File: src/rtl/sint_delta_decoder_pkg.sv
// Shared constants, signed range helpers and output-register state type
// for the SInt delta decoder family.
package sint_delta_pkg;

  localparam int DEFAULT_WIDTH = 7;
  localparam int DEFAULT_CNT_W = 16;

  typedef enum logic {
    EMPTY = 1'b0,
    FULL  = 1'b1
  } out_state_e;

  function automatic int smax(input int width);
    return (1 << (width - 1)) - 1;
  endfunction

  function automatic int smin(input int width);
    return -(1 << (width - 1));
  endfunction

endpackage

File: src/rtl/sint_delta_decoder_add_ovf.sv
// Combinational WIDTH-bit signed add with overflow flag and optional clamp
// to the signed range.
module sint_add_ovf #(
  parameter int WIDTH    = 7,
  parameter bit SATURATE = 1'b0
) (
  input  logic signed [WIDTH-1:0] a,
  input  logic signed [WIDTH-1:0] b,
  output logic signed [WIDTH-1:0] result,
  output logic                    ovf
);

  localparam logic [WIDTH-1:0] MAX_POS = {1'b0, {(WIDTH-1){1'b1}}};
  localparam logic [WIDTH-1:0] MIN_NEG = {1'b1, {(WIDTH-1){1'b0}}};

  logic [WIDTH:0] sum;

  assign sum = {a[WIDTH-1], a} + {b[WIDTH-1], b};
  assign ovf = sum[WIDTH] ^ sum[WIDTH-1];

  // The extra MSB carries the true sign of the sum, so it picks the clamp rail.
  always_comb begin
    result = sum[WIDTH-1:0];
    if (SATURATE && ovf) begin
      result = sum[WIDTH] ? MIN_NEG : MAX_POS;
    end
  end

endmodule

File: src/rtl/sint_delta_decoder.sv
// Rebuilds absolute signed samples from a delta stream; one-deep registered
// output with pass-through ready and keyframe resynchronisation.
module sint_delta_decoder
  import sint_delta_pkg::*;
#(
  parameter int WIDTH    = DEFAULT_WIDTH,
  parameter bit SATURATE = 1'b0,
  parameter int INIT     = 0,
  parameter int CNT_W    = DEFAULT_CNT_W
) (
  input  logic                    CLK,
  input  logic                    ASYNCRESET,
  input  logic                    clear,
  input  logic                    in_valid,
  output logic                    in_ready,
  input  logic                    in_first,
  input  logic signed [WIDTH-1:0] in_delta,
  output logic                    out_valid,
  input  logic                    out_ready,
  output logic signed [WIDTH-1:0] out_data,
  output logic                    overflow,
  output logic [CNT_W-1:0]        sample_count
);

  localparam logic signed [WIDTH-1:0] INIT_V = WIDTH'(INIT);

  out_state_e              state;
  logic signed [WIDTH-1:0] acc;
  logic signed [WIDTH-1:0] add_result;
  logic                    add_ovf;
  logic                    accept;

  sint_add_ovf #(
    .WIDTH    (WIDTH),
    .SATURATE (SATURATE)
  ) u_add (
    .a      (acc),
    .b      (in_delta),
    .result (add_result),
    .ovf    (add_ovf)
  );

  assign out_valid = (state == FULL);
  assign in_ready  = !clear && (!out_valid || out_ready);
  assign accept    = in_valid && in_ready;

  always_ff @(posedge CLK or posedge ASYNCRESET) begin
    if (ASYNCRESET) begin
      state        <= EMPTY;
      acc          <= INIT_V;
      out_data     <= INIT_V;
      overflow     <= 1'b0;
      sample_count <= '0;
    end else if (clear) begin
      // out_data is deliberately left alone so a consumer can still inspect it
      state        <= EMPTY;
      acc          <= INIT_V;
      overflow     <= 1'b0;
      sample_count <= '0;
    end else if (accept) begin
      state        <= FULL;
      acc          <= in_first ? in_delta : add_result;
      out_data     <= in_first ? in_delta : add_result;
      overflow     <= overflow | (!in_first && add_ovf);
      sample_count <= sample_count + 1'b1;
    end else if (out_valid && out_ready) begin
      state <= EMPTY;
    end
  end

endmodule

File: config.mk
export PLATFORM = asap7
export DESIGN_NAME = sint_delta_decoder
export DESIGN_NICKNAME = d
export VERILOG_FILES = /design/src/rtl/sint_delta_decoder_pkg.sv /design/src/rtl/sint_delta_decoder_add_ovf.sv /design/src/rtl/sint_delta_decoder.sv
export SDC_FILE = /design/constraint.sdc
export NUM_CORES = 1
export LEC_CHECK = 0
export BUFFER_PORTS_ARGS = -buffer_cell BUFx4_ASAP7_75t_R
export CAP_MARGIN = 10
export CORE_MARGIN = 1
export CORE_UTILIZATION = 45
export CORNER = TC
export DETAILED_ROUTE_END_ITERATION = 7
export PLACE_DENSITY = 0.67
export SLEW_MARGIN = 40
export SYNTH_ARGS = -nofsm -noshare
export SYNTH_HDL_FRONTEND = slang
export SYNTH_HIERARCHICAL = 1
export SYNTH_MINIMUM_KEEP_SIZE = 0
export SYNTH_SLANG_ARGS = --single-unit
File: constraint.sdc
# times in ps, capacitances in fF
create_clock -name CLK -period 330 [get_ports CLK]
set_input_delay 0 -clock CLK [delete_from_list [all_inputs] [get_ports CLK]]
set_output_delay 0 -clock CLK [all_outputs]
set_load 2 [all_outputs]
* After elaboration in Yosys (flattened, before gate mapping)
Index checks and enable logic that the tools add are counted.
** Storage, ports and cells
- Flip-flop bits (word level) :: 32
- Input port bits :: 13
- Output and inout bits :: 26
** Operators by class
- $add $sub $neg :: 2
- Multiplexer cells :: 10
- Bitwise gates (word level) :: 3
- Reduce and logical (&&, ||, !) cells :: 11
** Operators by type and width (number)
- 16-bit two-way mux :: 2
- 7-bit two-way mux :: 3
- 16-bit by 1-bit adder with 16-bit output, second input constant :: 1
- 7-bit by 7-bit adder with 8-bit output :: 1
- 1-bit two-way mux :: 5
- 1-bit logical AND :: 4
- 1-bit logical NOT :: 3
- 3-bit nonzero test :: 1
- 2-bit AND reduction :: 1
- 2-bit nonzero test :: 1
- 1-bit logical OR :: 1
- 1-bit NOT :: 1
- 1-bit bitwise OR :: 1
- 1-bit XOR :: 1

* Longest topological paths before layout
Gate-level depths: netlist of run 1.
- Word-level depth :: 6
- Gate-level depth with buffers :: 12
- Gate-level depth less buffers :: 12

* By module
Netlist of run 1, hierarchy kept.
** Modules (own cells, without submodules)
- sint_delta_decoder :: instances 1, cells an instance 192, area each 25.938 µm²
- sint_add_ovf :: instances 1, cells an instance 33, area each 4.184 µm²

* Worst setup path after synthesis of run 1
No wires, ideal clock.
- Kind :: register -> register
- From :: register acc[0]
- To :: register overflow
- Data arrival time :: 363.4 ps
- Data required time :: 311.2 ps
- Path slack :: -52.2 ps
- Cell stages (with the launch flop) :: 12
- Cell sequence :: DFFASRHQNx1 > INVx1 > AND2x2 > FAx1 > INVx1 > MAJx2 > AO221x1 > AO22x1 > FAx1 > XNOR2x2 > AND4x1 > OA21x2
** On the way
- Cells in the longest elaborated chain, start to end :: 6
** Ends and longest elaborated chain
- start: declaration :: line sint_delta_decoder.sv:28 : logic signed [WIDTH-1:0] acc;
- start signal: assignment :: line sint_delta_decoder.sv:62 : acc <= in_first ? in_delta : add_result;
- 7-bit by 7-bit adder with 8-bit output :: line sint_delta_decoder_add_ovf.sv:18 : assign sum = {a[WIDTH-1], a} + {b[WIDTH-1], b};
- 1-bit XOR :: line sint_delta_decoder_add_ovf.sv:19 : assign ovf = sum[WIDTH] ^ sum[WIDTH-1];
- via add_ovf :: line sint_delta_decoder.sv:30 : logic add_ovf;
- 1-bit logical AND :: line sint_delta_decoder.sv:64 : overflow <= overflow | (!in_first && add_ovf);
- 1-bit bitwise OR :: line sint_delta_decoder.sv:64
- 1-bit two-way mux :: line sint_delta_decoder.sv:60 : end else if (accept) begin
- 1-bit two-way mux :: line sint_delta_decoder.sv:54 : end else if (clear) begin
- end signal: assignment :: line sint_delta_decoder.sv:64
- end: declaration :: line sint_delta_decoder.sv:21 : output logic overflow,
The timed path passes the listed nets, and every way through them passes these cells. The select of a mux whose other input is x is not followed.
A chain may end at the register's enable or synchronous reset.

* Final worst setup path of run 1
Same ends and word-level chain as after synthesis.

==> impl_results.md, run 1 <==
* Total count of hold-check failures in the final report at 0
* YS warnings at 33
* Starting utilization of the core area at 0.456
* Total gr overflow at 0
* Power share of the sequential group at 0.337
* Area delta synth->final at 29.4%
* CTS tree: done
* WL per Instance at 1.54 um
* DR pass1 iterations at 2
* Maximum net fanout on the critical path at 2
* Post-cts repair resize count at 0
* Via count of the first global-routing pass at 2,091
* Worst hold slack after final layout at 1.82 ps
* Final Max Slew Viols at 0
* Capturing element type of the critical path: flop
* Die height at 10.2 um
* Register bit total from synthesis at 32
* Share of Yosys cell area claimed by the top area cell type at 0.403
* First-pass GRT wire length at 946 um
* Worst-margin pin slew at 144 ps
* Number of vias per cell at ~6
* Worst-case headroom to the max-slew limit at 0.549
* Maximum number of pins on one net before global-route repair at 19
* Drt total wl at 572 um
* Detailed-routed wire length on M3 at approximately 290 um
* Vias after detailed routing at between 2,000 and 2,500
* Portion of total power attributed to the clock network at 0.341
* Final total power at roughly 260 uW
* Internal Power at ~180 uW
* Insertion delay of the later-clocked pin in the worst-skew pair at 52 ps
* Final setup violation count at 3
* Diode insertion count for antenna repair at 0
* WS Path Type: flop to flop
* Routed length on M4 at 43 um
* HPWL Detailed at 447 um
* Total die area at 104 um2
* Clock buffer count from CTS at 5
* Cell chain of the critical path: INVx2 > AND2x4 > FAx1 > INVx1 > MAJx2 > AO221x1 > AO22x2 > FAx1 > XNOR2x2 > AND4x1 > OA21x2
* Most frequent cells in the layout: INVx1_ASAP7_75t_R, BUFx4_ASAP7_75t_R, DFFASRHQNx1_ASAP7_75t_R, TIEHIx1_ASAP7_75t_R, OR2x2_ASAP7_75t_R
* Die X at 10.2 um
* DRC at 0
* Bufs and invs on worst path at 2
* CTS Buffer Depth at 2
* Post-layout minimum cycle time at 383 ps
* Final cycle utilization of the critical path at 1.16
* Clock H-tree levels at 2
* Flip-flop cell with the highest count after synthesis: DFFASRHQNx1_ASAP7_75t_R
* Switching part of the total at 0.308
* Area inside the core boundary at 66.0 um2
* Net switching power of the design at 81.3 uW
* Critical path launch point type: flop
* Largest stage delay on the critical path at between 60 and 70 ps
* Overall routing resource usage at 0.0725
* CP Data Required Time at 364 ps
* Routability-driven placement congestion ratio at between 0.5 and 0.6
* Clock Tree Root: BUFx2_ASAP7_75t_R
* Share of final-layout standard cells stronger than drive strength 1 at 0.407
* P_leak at ~31 nW
* Most common library cell in the layout ignoring fill and taps: INVx1_ASAP7_75t_R
* Buffers added on ports at 38
* ANT nets after route at 0
* Max Cap Viol at 0
* Library cells used by synthesis at 31
* Number of sinks on the clock net at 32
* Comb pwr share at 0.322
* Reg clk slew, reported paths at approximately 32 ps
* Clock tree skew after final layout at ~5.2 ps
* Hold Path Class: primary input to async pin
* Violation count after the first detailed-route iteration at 60
* Post-synth ARST share at 1.00
* Sequential share of the synthesized area at 0.403
* Power Dens Cells at ~6800 nW/um2
* Critical path data arrival time at around 420 ps
* M2 wire length at 218 um
* Number of instances in the synthesized netlist at about 230
* CP top delay family: adder cells
* Top area cells in the synthesized netlist: DFFASRHQNx1_ASAP7_75t_R, INVx1_ASAP7_75t_R, OR2x2_ASAP7_75t_R
* Cell repeated most along the worst path: FAx1_ASAP7_75t_R
* Post-synthesis average cell area at 0.134 um2
* Number of cell rows at 30
* Maximum clock frequency at between 2000 and 3000 MHz
* Worst vdd rail ir drop at 1.42 mV
* Final WS setup at -53.2 ps
* Violated checks: negative setup slack
* Outcome: finished with violations
* Number of nets in the layout at 326
* TNS Setup at -127 ps
* Largest area contributor in the synthesized netlist: DFFASRHQNx1_ASAP7_75t_R
* Crit-path slowest cell: DFFASRHQNx1_ASAP7_75t_R
* I/O pins at 39
* Post-Syn Area at ~30 um2
* Unrepaired setup endpoints after global routing: true
==> metrics by stage <==
step	std cells	area, um2	utilization	setup slack [ps]
after global placement	356	37.4	0.566	-50.9
after floorplan	256	31.6	-	-49.5
after CTS	372	39.0	0.590	-55.6
after detailed placement	356	37.4	0.566	-55.5
after global routing	372	39.0	0.590	-66.8
final	372	39.0	0.590	-53.2
==> cells in the mapped netlist (all sizes together) (5+ instances only) <==
master     count
OR4            6
OR3            8
NOR2           5
AND2          12
DFFASRHQN     32
OR5            6
OR2           20
INV           42
OA21           9
AND3          12
NOR3           7
AO21          17
OAI21          9
BUF            8
XNOR2          9
==> cell type report <==
cell class	instances	area, um2
sequential	32	12.1
timing repair buffer	56	5.37
tap	60	1.75
tie	32	1.40
multi-input combinational	142	15.5
fill	388	27.1
clock buffer	8	0.948
inverter	42	1.85
==> cells by family (layout without fill, tap and decap cells) <==
group / Yosys count / in the layout / share of synthesized area
DFF: 32 / 32 / 0.403
and+or+nand+nor: 80 / 80 / 0.260
xor gates and xnor gates: 12 / 12 / 0.0644
adders and majority gates: 4 / 4 / 0.0227
AOI/OAI and AO/OA: 46 / 46 / 0.166
other: 1 / 32 / 0.00145
buffers and inverters: 50 / 106 / 0.0828
==> power groups by stage <==
stage / clock network [mW] / registers, mW / logic [mW]
after floorplan: 0 / 0.0917 / 0.0578
after global placement: 0 / 0.0912 / 0.0826
after detailed placement: 0 / 0.0914 / 0.0830
after CTS: 0.0912 / 0.0889 / 0.0853
after global routing: 0.0940 / 0.0892 / 0.0893
final: 0.0899 / 0.0889 / 0.0849
==> state kept, by name (all words and copies together) (netlist names) <==
name / flops
sample_count: 16
out_valid: 1
acc: 7
out_data: 7
overflow: 1
==> layer usage <==
metal,track usage,share of wire
M2,0.164,0.38
M5,0.0269,0.042
M3,0.142,0.50
M6,0,0
M4,0.0230,0.075
M7,0,0
==> path summary, 6_finish.rpt <==
| path | cells after the start | slack [ps] | startpoint | to |
|---|---|---|---|---|
| max in group asynchronous | 4 | 233 | ASYNCRESET | sample_count[1] |
| max reg2reg | 11 | -53 | acc[0] | overflow |
| min reg2reg | 2 | 71 | out_data[2] | out_data[2] |
| min | 3 | 2 | ASYNCRESET | out_data[0] |
| max | 11 | -53 | acc[0] | overflow |
| min in group CLK | 4 | 6 | clear | sample_count[9] |
==> repair_timing <==
action / in CTS / in global routing
pin swaps: 4 / 0
endpoints found under the setup margin: 3 / 3
endpoints found under the hold margin: 26 / 0
setup buffers: 2 / 0
hold buffers: 6 / 0
==> tightest hold or removal path, cell delays in order <==
cell and delay, ps:
BUFx2_ASAP7_75t_R 15, BUFx4_ASAP7_75t_R 24, INVx1_ASAP7_75t_R 57
Note: power is estimated with default switching activity, not from simulation.
==> run 2: changes to the inputs <==
--- a/config.mk
+++ b/config.mk
@@ -11,7 +11,7 @@
 export CORE_UTILIZATION = 45
 export CORNER = TC
 export DETAILED_ROUTE_END_ITERATION = 7
-export PLACE_DENSITY = 0.67
+export PLACE_DENSITY = 0.64
 export SLEW_MARGIN = 40
 export SYNTH_ARGS = -nofsm -noshare
 export SYNTH_HDL_FRONTEND = slang
==> constraint.sdc (replaced) <==
# times in ps, capacitances in fF
create_clock -name CLK -period 360 [get_ports CLK]
set_input_delay 0 -clock CLK [delete_from_list [all_inputs] [get_ports CLK]]
set_output_delay 0 -clock CLK [all_outputs]
set_load 2 [all_outputs]
==> impl_results.md, run 2 (synthesis gave the netlist of run 1 again) <==
* Outcome: finished with violations
* Violated checks: negative hold slack, negative setup slack
* Buffers added on ports at 38
* Final setup violation count at 3
* CTS Buffer Depth at 2
* Final cycle utilization of the critical path at 1.07
* Hold Path Class: primary input to flop
* TNS Setup at -52.7 ps
* Vias after detailed routing at between 2,000 and 2,500
* Routability-driven placement congestion ratio at 0.512
* CP Data Required Time at ~400 ps
* Unrepaired setup endpoints after global routing: true
* Number of vias per cell at a little over 6
* Top Registers: sample_count x16, acc x7, out_data x7
* Worst-margin pin slew at between 100 and 150 ps
* WS Path Type: flop to flop
* Number of fill cells in the layout at between 300 and 400
* Overall routing resource usage at 0.0740
* Capturing element type of the critical path: flop
* Via count of the first global-routing pass at between 2,000 and 2,500
* Maximum number of pins on one net before global-route repair at 33
* Placed cell count at 353
* Total count of hold-check failures in the final report at 2
* Maximum clock frequency at 2590 MHz
* P_leak at slightly above 30 nW
* Number of nets in the layout at 325
* Reg clk slew, reported paths at 32 ps
* Largest register by flop count: sample_count
* Area delta synth->final at 29.1%
* Number of cell rows at 30
* Detailed-routed wire length on M3 at 272 um
* Insertion delay of the later-clocked pin in the worst-skew pair at 51 ps
* Clock buffer count from CTS at 5
* DR pass1 iterations at 3
* Final WS setup at -26.4 ps
* Power Dens Cells at 6250 nW/um2
* ANT nets after route at 0
* Most frequent cells in the layout: INVx1_ASAP7_75t_R, BUFx4_ASAP7_75t_R, DFFASRHQNx1_ASAP7_75t_R, TIEHIx1_ASAP7_75t_R, OR2x2_ASAP7_75t_R
* CTS tree: done
* Starting utilization of the core area at 0.456
* Worst hold slack after final layout at -1.69 ps
* Total gr overflow at 0
* Max FFs per register at 16
* Post-layout minimum cycle time at 386 ps
* Clock Tree Root: BUFx2_ASAP7_75t_R
* I/O pins at 39
* Total die area at slightly above 100 um2
* Diode insertion count for antenna repair at 0
* Critical path launch point type: flop
* HPWL Detailed at 434 um
* Die X at between 10 and 15 um
* Worst vdd rail ir drop at 1.77 mV
* Final Max Slew Viols at 0
* M2 wire length at 243 um
* Number of sinks on the clock net at 32
* Final core area utilization at 0.589
* First-pass GRT wire length at about 970 um
* Area inside the core boundary at 66.0 um2
* WL per Instance at 1.57 um
* Critical path data arrival time at 422 ps
* Clock tree skew after final layout at 4.18 ps
* Drt total wl at 583 um
* Placed Instance Area at about 37 um2
* Final non-filler cell area at 38.9 um2
* Worst-case headroom to the max-slew limit at 0.673
* Violation count after the first detailed-route iteration at 45
* DRC at 0
* Die height at between 10 and 15 um
* Routed length on M4 at between 40 and 50 um
* Share of final-layout standard cells stronger than drive strength 1 at 0.405
* Final Non-Filler Cells at 371
* Most common library cell in the layout ignoring fill and taps: INVx1_ASAP7_75t_R
* Max Cap Viol at 0
* Clock H-tree levels at 2
* Maximum net fanout on the critical path at 2
run 2: changes by cell type in the layout (fill, tap and decap cells not counted):
| cell | previous run | this run |
|---|---|---|
| BUFx3_ASAP7_75t_R | 12 | 11 |
run 2: critical path, cell delays in order (launching register included):
cell                     delay [ps]
DFFASRHQNx1_ASAP7_75t_R          64
INVx2_ASAP7_75t_R                11
AND2x4_ASAP7_75t_R               20
FAx1_ASAP7_75t_R                 28
INVx1_ASAP7_75t_R                16
MAJx2_ASAP7_75t_R                31
AO221x1_ASAP7_75t_R              29
AO22x2_ASAP7_75t_R               29
FAx1_ASAP7_75t_R                 56
XNOR2x2_ASAP7_75t_R              37
AND4x1_ASAP7_75t_R               29
OA21x2_ASAP7_75t_R               21
run 2: metal layers:
| metal | vias to the layer above | global-route usage | part of all wire |
|---|---|---|---|
| M5 | 0 | 0.0256 | 0.034 |
| M7 | - | 0 | 0 |
| M2 | 1259 | 0.173 | 0.42 |
| M6 | 0 | 0 | 0 |
| M1 | 879 | - | - |
| M3 | 115 | 0.141 | 0.47 |
| M4 | 20 | 0.0242 | 0.081 |
run 2: worst paths after layout:
| path | depth (start not counted) | endpoint | startpoint | slack (ps) |
|---|---|---|---|---|
| setup / recovery | 11 | overflow | acc[0] | -26 |
| hold / removal | 3 | sample_count[1] | clear | -2 |
| setup reg to reg | 11 | overflow | acc[0] | -26 |
| hold reg to reg | 2 | out_data[4] | out_data[4] | 71 |
| max in group asynchronous | 4 | sample_count[6] | ASYNCRESET | 326 |
| min in group asynchronous | 4 | out_data[2] | ASYNCRESET | 4 |
run 2: report_power, final:
| part | total (mW) | internal, mW | leakage, nW | switching [mW] |
|---|---|---|---|---|
| Combinational | 0.0771 | 0.0418 | 24.8 | 0.0353 |
| Clock | 0.0839 | 0.0465 | 1.19 | 0.0374 |
| Sequential | 0.0820 | 0.0787 | 4.95 | 0.00326 |
run 2: final cells by class:
cell class                      instances  area [um2]  area share
Clock buffer                            8       0.948      0.0244
Tap cell                               60        1.75      0.0450
Timing Repair Buffer                   55        5.28       0.136
Sequential cell                        32        12.1       0.312
Multi-Input combinational cell        142        15.5       0.399
Inverter                               42        1.85      0.0476
Tie cell                               32        1.40      0.0360
run 2: repair_timing:
item                                   CTS  global route
gates resized for setup                  0             0
pin swaps                                4             3
hold buffers                             6             0
setup endpoints to repair                3             3
endpoints found under the hold margin   42             0
setup buffers                            3             1
run 2: through the flow:
stage	total power, mW	setup slack, ps
2_1_floorplan	0.137	-19.5
3_3_place_gp	0.158	-20.4
3_5_place_dp	0.159	-25.1
4_1_cts	0.244	-23.8
5_1_grt	0.251	-37.2
6_report	0.243	-26.4
==> run 3: changes to the inputs <==
--- a/config.mk
+++ b/config.mk
@@ -15,6 +15,4 @@
 export SLEW_MARGIN = 40
 export SYNTH_ARGS = -nofsm -noshare
 export SYNTH_HDL_FRONTEND = slang
-export SYNTH_HIERARCHICAL = 1
-export SYNTH_MINIMUM_KEEP_SIZE = 0
 export SYNTH_SLANG_ARGS = --single-unit
==> impl_results.md, run 3 <==
* Outcome: finished, final reports clean
* Power Dens Cells at 6480 nW/um2
* Maximum net fanout on the critical path at 4
* Diode insertion count for antenna repair at 0
* Worst vdd rail ir drop at 1.86 mV
* YS warnings at 1
* Hold Path Class: primary input to async pin
* Number of fill cells in the layout at 430
* Clock Tree Root: BUFx2_ASAP7_75t_R
* I/O pins at 39
* Max FFs per register at 16
* Capturing element type of the critical path: flop
* Maximum number of pins on one net before global-route repair at 33
* Insertion delay of the later-clocked pin in the worst-skew pair at 51 ps
* P_leak at 32.8 nW
* Area delta synth->final at 27.1%
* Reg clk slew, reported paths at 34 ps
* Clock H-tree levels at 2
* CTS tree: done
* Violation count after the first detailed-route iteration at 96
* Worst r2r src: sample_count[0]
* Post-synth ARST share at 1.00
* Post-cts repair resize count at 0
* Launch point of the worst path: sample_count[0]
* DRC at 0
* Final Max Slew Viols at 0
* Overall routing resource usage at 0.0758
* Final setup violation count at 0
* Number of instances in the synthesized netlist at 262
* Top area cells in the synthesized netlist: DFFASRHQNx1_ASAP7_75t_R, INVx1_ASAP7_75t_R, NAND2x1_ASAP7_75t_R
* Maximum clock frequency at 2970 MHz
* Total count of hold-check failures in the final report at 0
* Top Registers: sample_count x16, acc x7, out_data x7
* M2 wire length at 257 um
* Most common library cell in the layout ignoring fill and taps: INVx1_ASAP7_75t_R
* Critical path launch point type: flop
* Detailed-routed wire length on M3 at roughly 330 um
* Number of sinks on the clock net at 32
* Clock buffer count from CTS at 5
* Post-layout minimum cycle time at 336 ps
* Clock tree skew after final layout at ~4.5 ps
* Quantity of hold-fixing buffers added after cts at 14
* Total gr overflow at 0
* Starting utilization of the core area at 0.465
* Largest register by flop count: sample_count
* Number of post-CTS setup repair buffers at 0
* CP Data Required Time at between 300 and 400 ps
* Via count of the first global-routing pass at 2,426
* WL per Instance at 1.58 um
* DR pass1 iterations at 2
* Library cells used by synthesis at 30
* Routed length on M4 at 45 um
* Most common library cells after synthesis: INVx1_ASAP7_75t_R, DFFASRHQNx1_ASAP7_75t_R, NAND2x1_ASAP7_75t_R
* ANT nets after route at 0
* HPWL Detailed at 482 um
* Number of vias per cell at 6.31
* Worst-margin pin slew at between 90 and 100 ps
* TNS Setup at 0 ps
* Final core area utilization at 0.591
* Share of Yosys cell area claimed by the top area cell type at 0.365
* Die X at 10.6 um
* Routability-driven placement congestion ratio at 0.532
* First-pass GRT wire length at 1.10 mm
* Most frequent cells in the layout: INVx1_ASAP7_75t_R, BUFx4_ASAP7_75t_R, DFFASRHQNx1_ASAP7_75t_R, TIEHIx1_ASAP7_75t_R, NAND2x1_ASAP7_75t_R
* Worst-case headroom to the max-slew limit at 0.693
* Critical path data arrival time at around 370 ps
* Post-Syn Area at 33.2 um2
* Unrepaired setup endpoints after global routing: false
* Max Cap Viol at 0
* Final cycle utilization of the critical path at 0.934
* Share of final-layout standard cells stronger than drive strength 1 at 0.339
* Buffers added on ports at 38
* Area inside the core boundary at 71.4 um2
* Flip-flop cell with the highest count after synthesis: DFFASRHQNx1_ASAP7_75t_R
* Number of cell rows at 31
* WS Path Type: flop to flop
* Post-synthesis average cell area at 0.127 um2
* Die height at ~11 um
* Number of nets in the layout at between 300 and 400
* Vias after detailed routing at around 2,600
* CTS Buffer Depth at 2
* Largest area contributor in the synthesized netlist: DFFASRHQNx1_ASAP7_75t_R
* Sequential share of the synthesized area at 0.365
* Drt total wl at 654 um
* Total die area at 112 um2
* Register bit total from synthesis at 32
* Leading cell type by number of instances after synthesis: INVx1_ASAP7_75t_R
==> run 3: through the flow <==
| step | worst slack (ps) | hold WS (ps) | area [um2] | power [mW] | std cells |
|---|---|---|---|---|---|
| CTS | 22.7 | 0.459 | 42.1 | 0.275 | 412 |
| global route | 12.4 | 2.51 | 42.2 | 0.284 | 413 |
| detailed placement | 27.2 | 26.2 | 40.2 | 0.190 | 390 |
| finish | 23.7 | 2.51 | 42.2 | 0.274 | 413 |
| global placement | 30.0 | 26.0 | 40.2 | 0.189 | 390 |
| floorplan | 2.67 | 2.19 | 34.6 | 0.166 | 293 |
==> run 3: where the power goes <==
group | internal, mW | switching (mW)
logic | 0.0495 | 0.0502
registers | 0.0826 | 0.00785
clock network | 0.0465 | 0.0369
==> run 3: final timing paths <==
check / to / slack (ps) / depth (start not counted)
worst max-delay path: sample_count[14] / 24 / 6
worst min-delay path: sample_count[14] / 3 / 4
worst max register to register: sample_count[14] / 24 / 6
worst min register to register: out_data[0] / 57 / 1
max in group asynchronous: acc[5] / 326 / 4
min in group CLK: out_valid / 6 / 4
==> run 3: kinds of logic (layout without fill, tap and decap cells) <==
group / Yosys count / count (layout) / synth area share
compound gates: 64 / 64 / 0.225
simple gates: 91 / 91 / 0.249
fa+ha+maj: 4 / 4 / 0.0180
xor+xnor: 11 / 11 / 0.0531
other cells: 1 / 32 / 0.00132
flops: 32 / 32 / 0.365
buf+inv: 59 / 117 / 0.0882
==> run 3: critical path: stages (launching register included) <==
cell and delay [ps]:
DFFASRHQNx1_ASAP7_75t_R 73, OR4x1_ASAP7_75t_R 51, OR5x1_ASAP7_75t_R 54, OR4x1_ASAP7_75t_R 44, OR4x1_ASAP7_75t_R 49, XNOR2x2_ASAP7_75t_R 33
AND2x2_ASAP7_75t_R 19
==> run 3: routing by layer <==
metal,global-route usage,part of all wire,vias to the layer above
M1,-,-,1031
M4,0.0203,0.069,28
M7,0,0,-
M5,0.0227,0.035,0
M6,0,0,0
M3,0.153,0.50,114
M2,0.173,0.39,1432
==> run 3: cell type report <==
class	count	area, um2	share of cell area
clock buffer	8	0.948	0.0225
sequential	32	12.1	0.287
tie	32	1.40	0.0332
timing repair buffer	62	5.76	0.136
multi-input combinational	170	18.1	0.429
inverter	47	2.06	0.0487
tap	62	1.81	0.0428
